==> config.mk <==
export PLATFORM = ihp-sg13g2
export DESIGN_NAME = pw_seq_lock
export DESIGN_NICKNAME = d
export VERILOG_FILES = /design/src/rtl/pw_seq_lock.sv
export SDC_FILE = /design/constraint.sdc
export NUM_CORES = 1
export LEC_CHECK = 0
export BUFFER_PORTS_ARGS = -buffer_cell sg13g2_buf_2
export CORE_ASPECT_RATIO = 0.8
export CORE_UTILIZATION = 54
export DETAILED_ROUTE_END_ITERATION = 16
export GPL_TIMING_DRIVEN = 0
export PLACE_DENSITY = 0.86
export SLEW_MARGIN = 20
export SYNTH_ARGS = -nofsm -noshare
export SYNTH_HDL_FRONTEND = slang
export SYNTH_SLANG_ARGS = --single-unit
==> constraint.sdc <==
create_clock -name clk -period 1.17 [get_ports clk]
set_input_delay 0.117 -clock clk [delete_from_list [all_inputs] [get_ports clk]]
set_output_delay 0.117 -clock clk [all_outputs]
set_load 0.02 [all_outputs]
==> src/rtl/pw_seq_lock.sv <==
// pw_seq_lock: sequential password lock with retry lockout.
// Optional build macro: PW_FAULT_DETECT_EN (dual comparator + alarm).
//
// Ports:
//   clk        - single clock, rising edge
//   reset_n    - asynchronous active-low reset
//   char_in    - character sampled on each enter press
//   enter      - debounced, clk-synchronous button level
//   open       - lock open (registered)
//   wrong      - last attempt wrong (registered)
//   locked_out - lockout window active (registered)
//   alarm      - sticky fault flag (0 unless PW_FAULT_DETECT_EN)
module pw_seq_lock #(
   parameter int PW_LEN = 4,
   parameter int CHAR_W = 8,
   parameter logic [PW_LEN*CHAR_W-1:0] PASSWORD = 32'h31323334,
   parameter int MAX_TRIES = 3,
   parameter int LOCKOUT_CYCLES = 1024
) (
   input  logic              clk,
   input  logic              reset_n,
   input  logic [CHAR_W-1:0] char_in,
   input  logic              enter,
   output logic              open,
   output logic              wrong,
   output logic              locked_out,
   output logic              alarm
);

   localparam int PW_W  = PW_LEN * CHAR_W;
   localparam int IDX_W = $clog2(PW_LEN + 1);
   localparam int TMR_W = $clog2(LOCKOUT_CYCLES + 1);

   localparam logic [IDX_W-1:0] LAST_IDX = IDX_W'(PW_LEN - 1);
   localparam logic [TMR_W-1:0] TMR_END  = TMR_W'(LOCKOUT_CYCLES - 1);
   localparam logic [7:0]       FAIL_MAX = 8'(MAX_TRIES);

   typedef enum logic [2:0] {
      S_IDLE    = 3'd0,
      S_ENTRY   = 3'd1,
      S_CHECK   = 3'd2,
      S_OPEN    = 3'd3,
      S_WRONG   = 3'd4,
      S_LOCKOUT = 3'd5
   } state_t;

   state_t            state_q, state_d;
   logic              enter_q, enter_d;
   logic [IDX_W-1:0]  idx_q, idx_d;
   logic [7:0]        fail_q, fail_d;
   logic [TMR_W-1:0]  tmr_q, tmr_d;
   logic [CHAR_W-1:0] chars_q [PW_LEN];
   logic [CHAR_W-1:0] chars_d [PW_LEN];
   logic              open_q, open_d;
   logic              wrong_q, wrong_d;
   logic              lock_q, lock_d;

   logic              press;
   logic [PW_W-1:0]   pw_vec;
   logic              match_t;
   logic [7:0]        fail_inc;
   logic              chk_fault;

   assign press    = enter & ~enter_q;
   assign fail_inc = fail_q + 8'd1;

   // Slot 0 is the first character and lines up with the MS bits.
   always_comb begin
      pw_vec = '0;
      for (int i = 0; i < PW_LEN; i++) begin
         pw_vec[(PW_LEN-1-i)*CHAR_W +: CHAR_W] = chars_q[i];
      end
   end

   assign match_t = (pw_vec == PASSWORD);

`ifdef PW_FAULT_DETECT_EN
   logic alarm_q, alarm_d;
   logic cmp_inv;
   logic bad_state;

   // Independent inverted-polarity compare: 1 means mismatch.
   assign cmp_inv   = ~(&(pw_vec ~^ PASSWORD));
   // Healthy comparators always disagree in polarity.
   assign chk_fault = (match_t == cmp_inv) | alarm_q;
   assign bad_state = !(state_q inside {S_IDLE, S_ENTRY, S_CHECK,
                                        S_OPEN, S_WRONG, S_LOCKOUT});

   always_comb begin
      alarm_d = alarm_q | bad_state |
                ((state_q == S_CHECK) & chk_fault);
   end

   always_ff @(posedge clk or negedge reset_n) begin
      if (!reset_n) begin
         alarm_q <= 1'b0;
      end else begin
         alarm_q <= alarm_d;
      end
   end

   assign alarm = alarm_q;
`else
   assign chk_fault = 1'b0;
   assign alarm     = 1'b0;
`endif

   always_comb begin
      state_d = state_q;
      enter_d = enter;
      idx_d   = idx_q;
      fail_d  = fail_q;
      tmr_d   = tmr_q;
      chars_d = chars_q;

      unique case (state_q)
         S_IDLE, S_OPEN, S_WRONG: begin
            if (press) begin
               chars_d[0] = char_in;
               idx_d      = IDX_W'(1);
               state_d    = (PW_LEN == 1) ? S_CHECK : S_ENTRY;
            end
         end

         S_ENTRY: begin
            if (press) begin
               for (int i = 0; i < PW_LEN; i++) begin
                  if (idx_q == IDX_W'(i)) begin
                     chars_d[i] = char_in;
                  end
               end
               idx_d = idx_q + IDX_W'(1);
               if (idx_q == LAST_IDX) begin
                  state_d = S_CHECK;
               end
            end
         end

         S_CHECK: begin
            idx_d = '0;
            if (chk_fault) begin
               state_d = S_LOCKOUT;
               tmr_d   = '0;
            end else if (match_t) begin
               state_d = S_OPEN;
               fail_d  = '0;
            end else if (fail_inc >= FAIL_MAX) begin
               state_d = S_LOCKOUT;
               fail_d  = fail_inc;
               tmr_d   = '0;
            end else begin
               state_d = S_WRONG;
               fail_d  = fail_inc;
            end
         end

         S_LOCKOUT: begin
            idx_d = '0;
            if (tmr_q == TMR_END) begin
               state_d = S_IDLE;
               fail_d  = '0;
               tmr_d   = '0;
            end else begin
               tmr_d = tmr_q + TMR_W'(1);
            end
         end

         default: begin
            idx_d = '0;
            tmr_d = '0;
`ifdef PW_FAULT_DETECT_EN
            state_d = S_LOCKOUT;
`else
            state_d = S_IDLE;
`endif
         end
      endcase
   end

   // Outputs follow the registered state one edge later, so the
   // flags are glitch-free flops and mutually exclusive.
   always_comb begin
      open_d  = (state_q == S_OPEN);
      wrong_d = (state_q == S_WRONG);
      lock_d  = (state_q == S_LOCKOUT);
   end

   always_ff @(posedge clk or negedge reset_n) begin
      if (!reset_n) begin
         state_q <= S_IDLE;
         enter_q <= 1'b0;
         idx_q   <= '0;
         fail_q  <= '0;
         tmr_q   <= '0;
         open_q  <= 1'b0;
         wrong_q <= 1'b0;
         lock_q  <= 1'b0;
         for (int i = 0; i < PW_LEN; i++) begin
            chars_q[i] <= '0;
         end
      end else begin
         state_q <= state_d;
         enter_q <= enter_d;
         idx_q   <= idx_d;
         fail_q  <= fail_d;
         tmr_q   <= tmr_d;
         open_q  <= open_d;
         wrong_q <= wrong_d;
         lock_q  <= lock_d;
         for (int i = 0; i < PW_LEN; i++) begin
            chars_q[i] <= chars_d[i];
         end
      end
   end

   assign open       = open_q;
   assign wrong      = wrong_q;
   assign locked_out = lock_q;

endmodule
==> results of run 1 <==
per-layer routing:
metal | vias up | share of wire, % | global-route usage (%)
Metal2 | 1150 | 50 | 19.26
Metal3 | 115 | 43 | 11.98
Metal4 | 2 | 6.1 | 0.2527
Metal1 | 1218 | - | -
Metal5 | - | 0.27 | 0
area by class of cell:
class | count | share of cell area [%]
Tie cell | 1 | 0.1136
Clock buffer | 17 | 6.136
Sequential cell | 61 | 46.96
Multi-Input combinational cell | 204 | 36.62
Clock inverter | 3 | 0.2557
Inverter | 13 | 1.136
Timing Repair Buffer | 49 | 7.642
Buffer | 8 | 1.136
power groups by stage:
stage                     clock network, mW  logic [mW]  registers [mW]
final                                  1.60        1.58            4.19
after floorplan                           0        1.08            4.06
after global routing                   1.71        1.75            4.25
after detailed placement                  0        1.42            4.17
after CTS                              1.61        1.49            4.16
after global placement                    0        1.32            4.13
critical path: cells and delay by family (launching register included):
kind | cells | cell delay, ps
AND/OR/NAND/NOR | 4 | 640
buffers and inverters | 2 | 270
AO/OA/AOI/OAI | 1 | 90
flip-flops | 1 | 190
flip-flops by register name, summed over array words and instances (netlist names):
name        cells
tmr_q          11
state_q         3
locked_out      1
enter_q         1
wrong           1
fail_q          8
open            1
idx_q           3
chars_q        32
worst max path at each step:
stage	startpoint	end	slack [ps]	cells past startpoint
4_1_cts	chars_q[23]$_DFFE_PN0P_	tmr_q[0]$_DFFE_PN0P_	-100	6
5_1_grt	chars_q[6]$_DFFE_PN0P_	tmr_q[1]$_DFFE_PN0P_	-200	6
2_1_floorplan	chars_q[22]$_DFFE_PN0P_	state_q[1]$_DFFE_PN0P_	30	6
6_report	chars_q[23]$_DFFE_PN0P_	state_q[1]$_DFFE_PN0P_	-120	7
3_3_place_gp	chars_q[12]$_DFFE_PN0P_	fail_q[6]$_DFFE_PN0P_	-210	5
3_5_place_dp	chars_q[12]$_DFFE_PN0P_	state_q[1]$_DFFE_PN0P_	-390	7
layout by cell type (no fill, tap or decap), types with 3 or more instances in the layout:
cell and count:
nor2b_1 5, inv_1 15, mux2_1 34, a21oi_1 8, dfrbpq_1 55, nor2_1 14, and3_1 5, a21o_1 8
nor3_1 9, nor3_2 4, dlygate4sd3_1 5, buf_2 17, nand2_1 20, dfrbpq_2 6, nand2b_1 5, or2_1 7
buf_1 29, o21ai_1 21, a22oi_1 9, nand4_1 8, nor4_1 6, nand3_1 9, a21oi_2 3, nor4_2 3
buf_8 19, buf_4 4, and2_1 9
cells by family (layout without fill, tap and decap cells):
logic type | Yosys count | in the layout | share of synthesized area [%]
and+or+nand+nor | 119 | 119 | 20.73
DFF | 61 | 61 | 55.23
AOI/OAI and AO/OA | 51 | 51 | 9.786
muxes | 34 | 34 | 11.40
buffers and inverters | 22 | 90 | 2.716
other | 1 | 1 | 0.1341
timing repair:
item | in CTS | in global routing
endpoints found under the setup margin | 54 | 53
pin swaps | 20 | 15
hold buffers | 1 | 4
resized for setup | 17 | 14
hold endpoints to repair | 1 | 5
setup buffers | 9 | 5
==> flow_metrics.py, run 1 <==
metrics = {
    "drt": {
        "route.detailed.wl_per_inst_um": 28.15,
        "wl_metal3_mm": 4.324,
        "routedLengthmetal2_mm": 5.055,
        "post_drt_via_cell_ratio": 6.980,
        "drt-initial-drc-count": 211,
        "drcViolationCount": 0,
        "first_pass_iters": 4,
        "drt-total-wl_mm": 10.02,
        "dr_total_vias": 2485,
        "remaining_number_of_nets_flagged_by_the_antenna_check_after_routing": 0,
        "dr_wl_metal4_um": 613,
    },
    "finish": {
        "num-nets-final": 366,
        "share_of_cells_above_drive_strength_1_pct": 18.54,
        "regArea_um2": 2999,
        "nFillCells": 426,
        "final_core_occ_pct": 65.97,
        "layout.cells.non_filler": 356,
        "syn2layout_area_growth_pct": 18.04,
        "final_cell_area_um2": 6387,
        "antennaDiodeCount": 0,
        "multi_input_area_um2": 2339,
    },
    "timing": {
        "rsz0062_at_grt": "yes",
        "fin_worst_hold_slack_ps": 14.37,
        "timing.fmax_mhz": 776.7,
        "final-setup-viol-count": 22,
        "min_period_ps": 1287,
        "fanout_violations": 1,
        "fin_skew_ps": 2.543,
        "fin_crit_sh_pct": 110.0,
        "slew_headroom_pct": 90.04,
        "hold_viol_final": 0,
        "maxSlewViolCount": 0,
        "total_negative_setup_slacks_ps": -1601,
        "worst_slew_pin_slew_ps": 249.8,
        "setup_ws_ps": -117.4,
    },
    "grt": {
        "grt.overflow.total": 0,
        "first_global_vias": 2453,
        "grt_antenna_before_repair": 0,
        "grt_first_pass_wirelength_mm": 15.88,
        "global_route_usage_sum_pct": 7.646,
        "largest_net_degree_at_the_start_of_global_routing": 17,
    },
    "logic_synthesis": {
        "syn-cell-area_um2": 5411,
        "synth_most_common_cell": "dfrbpq_1",
        "postSynth.topFlopCell": "dfrbpq_1",
        "yosysTopAreaCell": "dfrbpq_1",
        "synth-seq-cells": 61,
        "synthesis.yosys.warnings": 1,
        "synth.avg_cell_area_um2": 18.79,
        "cell_types_occupying_the_most_area_after_synthesis": "dfrbpq_1, mux2_1, o21ai_1",
        "synthesis.instances": 288,
        "synth_seq_area_share_pct": 55.23,
        "netlist.area_leader.share_pct": 55.23,
        "postSynthNetCount": 299,
        "synth.top_cells.by_count": "dfrbpq_1, mux2_1, nand2_1, o21ai_1, nor2_1",
        "synth.distinct_cells": 30,
    },
    "pwr": {
        "power.share.combinational_pct": 21.5,
        "proportion_of_power_drawn_by_the_clock_network_pct": 21.7,
        "total_switching_power_mw": 1.706,
        "proportion_of_total_power_due_to_net_switching_pct": 23.13,
        "ir_worst_vdd_uv": 9284,
        "total_chip_power_mw": 7.373,
        "pwr_density_cell_nw_per_um2": 1154,
        "power_report.internal_total_mw": 5.667,
        "leakagePower_nw": 253.9,
        "share_seq_of_total_power_pct": 56.8,
    },
    "setup_path": {
        "endpoint_kind": "flip-flop",
        "r2r_cells": 7,
        "timing_worst_setup_path_type": "reg2reg",
        "timing.critical_path.from_type": "flip-flop",
        "worst-endpoint-arrival_ps": 1490,
        "worstReg2RegEnd": "state_q[1]$_DFFE_PN0P_",
        "largest_stage_delay_worst_path_ps": 230,
        "cp_cell_sequence": "or4_1 -> nor4_2 -> nand4_1 -> buf_1 -> buf_8 -> o21ai_1 -> and2_1",
        "r2r_start": "chars_q[23]$_DFFE_PN0P_",
        "worst_ep_required_time_ps": 1380,
        "worst-path-max-fanout": 8,
        "critPathSlowestCell": "or4_1",
        "setup.reg_to_reg.worst_slack_ps": -120,
    },
    "clock_network": {
        "clkSlewWorstSetupHoldPaths_ps": 30,
        "cts_tree": "built",
        "worst_skew_pair.late_latency_ps": 320,
        "clock_tree.buffer_depth": 2,
        "numCtsBuffers": 17,
        "htree_levels": 4,
        "cts.sinks": 61,
        "clock-root-buffer": "buf_4",
    },
    "place": {
        "port_buffers": 13,
        "dpl.cell_count": 318,
        "place_ws_ps": -391.6,
        "dpl_cell_area_um2": 5652,
        "dp_hpwl_mm": 6.874,
        "place_congestion": 0.4514,
    },
    "worst_hold_path": {
        "hold-path-endpoint": "chars_q[0]$_DFFE_PN0P_",
        "min_path_cells": 2,
        "worstHoldStart": "char_in[0]",
        "hold_class": "in2reg",
    },
    "floorplanning": {
        "io-pin-count": 15,
        "floorplan.die_area_um2": 18290,
        "tap-cell-count": 0,
        "die-height_um": 124.5,
        "rows": 23,
        "chipWidth_um": 146.9,
        "core_area_um2": 9682,
        "initial_core_util_pct": 55.88,
    },
    "run_status": {
        "violations": "fanout limit, setup timing",
        "run_status": "finished with violations",
    },
    "run": {
        "max_cap_violations": 0,
    },
}
Note: power is estimated with default switching activity, not from simulation.
==> inputs of run 2 (changes only) <==
Settings changed: CELL_PAD_IN_SITES_DETAIL_PLACEMENT set to 2, CELL_PAD_IN_SITES_GLOBAL_PLACEMENT set to 2, CORE_UTILIZATION 54 to 38, CTS_CLUSTER_SIZE set to 5, PLACE_DENSITY 0.86 to 0.85.
==> flow_metrics.py, run 2 (synthesized netlist as in run 1, its figures left out) <==
metrics = {
    "setup_path": {
        "worst-path-max-fanout": 7,
        "worst-endpoint-arrival_ps": 1550,
        "worst_ep_required_time_ps": 1380,
        "endpoint_kind": "flip-flop",
        "timing.critical_path.from_type": "flip-flop",
        "timing_worst_setup_path_type": "reg2reg",
    },
    "finish": {
        "share_of_cells_above_drive_strength_1_pct": 18.61,
        "top_regs": "chars_q x32, tmr_q x11, fail_q x8",
        "syn2layout_area_growth_pct": 19.55,
        "layout.cells.non_filler": 360,
        "num-nets-final": 370,
        "commonest_cells_after_routing_fill_and_taps_aside": "dfrbpq_1, mux2_1, buf_1, o21ai_1",
        "largest_register_ff_count": 32,
        "final_cell_area_um2": 6468,
        "antennaDiodeCount": 0,
        "register_with_the_highest_flop_count": "chars_q",
        "layout.cells.most_common": "dfrbpq_1",
        "nFillCells": 835,
    },
    "drt": {
        "dr_total_vias": 2438,
        "route.detailed.wl_per_inst_um": 35.01,
        "top_signal_layer_used": "Metal4",
        "drt-initial-drc-count": 162,
        "routedLengthmetal2_mm": 7.273,
        "drcViolationCount": 0,
        "wl_metal3_mm": 5.228,
        "first_pass_iters": 4,
        "post_drt_via_cell_ratio": 6.772,
        "drt-total-wl_mm": 12.60,
        "remaining_number_of_nets_flagged_by_the_antenna_check_after_routing": 0,
        "dr_wl_metal4_um": 99,
    },
    "floorplanning": {
        "initial_core_util_pct": 39.87,
        "chipWidth_um": 168.4,
        "tap-cell-count": 0,
        "rows": 27,
        "floorplan.die_area_um2": 23870,
        "core_area_um2": 13570,
        "io-pin-count": 15,
        "die-height_um": 141.7,
    },
    "clock_network": {
        "clkSlewWorstSetupHoldPaths_ps": 30,
        "cts_tree": "built",
        "cts.sinks": 61,
        "htree_levels": 4,
        "clock-root-buffer": "buf_4",
        "clock_tree.buffer_depth": 2,
        "worst_skew_pair.late_latency_ps": 330,
        "numCtsBuffers": 17,
    },
    "timing": {
        "rsz0062_at_grt": "yes",
        "final-setup-viol-count": 29,
        "worst_slew_pin_slew_ps": 327.6,
        "fanout_violations": 1,
        "fin_skew_ps": 6.212,
        "fin_crit_sh_pct": 114.2,
        "hold_viol_final": 0,
        "min_period_ps": 1337,
        "slew_headroom_pct": 86.93,
        "timing.fmax_mhz": 748.2,
        "setup_ws_ps": -166.6,
        "maxSlewViolCount": 0,
    },
    "grt": {
        "grt.overflow.total": 0,
        "grt_antenna_before_repair": 0,
        "grt_first_pass_wirelength_mm": 18.66,
        "global_route_usage_sum_pct": 7.057,
        "largest_net_degree_at_the_start_of_global_routing": 17,
        "first_global_vias": 2625,
    },
    "pwr": {
        "total_chip_power_mw": 7.593,
        "leakagePower_nw": 478.6,
        "ir_worst_vdd_uv": 10940,
        "pwr_density_cell_nw_per_um2": 1174,
    },
    "place": {
        "port_buffers": 13,
        "place_congestion": 0.4510,
        "dp_hpwl_mm": 7.847,
        "dpl.cell_count": 317,
        "dpl_cell_area_um2": 5645,
    },
    "run_status": {
        "violations": "fanout limit, setup timing",
        "run_status": "finished with violations",
    },
    "worst_hold_path": {
        "hold_class": "in2reg",
    },
    "run": {
        "max_cap_violations": 0,
    },
}
run 2: cell count changes in the layout (fill, tap and decap cells not counted), sizes merged:
cell	before	now
buf	69	71
dlygate4sd3	5	7
run 2: worst paths after layout:
kind	from	endpoint	slack, ps	depth (start not counted)
max	chars_q[18]$_DFFE_PN0P_	tmr_q[4]$_DFFE_PN0P_	-170	9
min	char_in[7]	chars_q[31]$_DFFE_PN0P_	20	2
max reg2reg	chars_q[18]$_DFFE_PN0P_	tmr_q[4]$_DFFE_PN0P_	-170	9
min reg2reg	chars_q[17]$_DFFE_PN0P_	chars_q[17]$_DFFE_PN0P_	320	1
max in group asynchronous	reset_n	state_q[1]$_DFFE_PN0P_	440	4
min in group asynchronous	reset_n	tmr_q[5]$_DFFE_PN0P_	160	2
run 2: per-stage QoR:
stage               hold WS, ps  util (%)  setup TNS, ps  worst slack [ps]
finish                    20.45     47.67          -2844            -166.6
detailed placement        221.3     41.60         -12120            -386.5
global placement          219.7     40.74          -8951            -272.5
floorplan                 149.2         -              0             32.23
global route              1.591     47.67          -5855            -253.6
CTS                      0.3173     46.30          -1494            -115.1
run 2: power by group:
| part | switching (mW) | internal, mW |
|---|---|---|
| logic | 0.860 | 0.851 |
| clock network | 0.633 | 1.04 |
| registers | 0.402 | 3.81 |
run 2: critical path, stage by stage (launching register included):
cell and delay, ps:
dfrbpq_1 190, nor4_1 210, and2_1 130, nand4_1 140, buf_2 130, buf_2 80
buf_8 80, a21oi_2 70, buf_8 100, a21o_1 100
run 2: area by class of cell:
type	count	area, µm²	share of cell area, %
sequential	61	2996	46.31
buffer	9	96.16	1.487
tie	1	7.258	0.1122
multi-input combinational	204	2351	36.35
clock inverter	3	16.33	0.2525
clock buffer	17	391.9	6.059
timing repair buffer	52	538.9	8.331
inverter	13	70.76	1.094
run 2: what timing repair did:
| action | in CTS | in global routing |
|---|---|---|
| setup endpoints to repair | 54 | 53 |
| gates resized for setup | 21 | 10 |
| endpoints found under the hold margin | 3 | 8 |
| setup buffers | 11 | 5 |
| pin swaps | 14 | 10 |
| hold buffers | 3 | 4 |
run 2: metal layers:
metal	up-vias	track usage [%]
Metal1	1224	-
Metal3	21	10.88
Metal4	0	0
Metal5	-	0
Metal2	1193	18.29
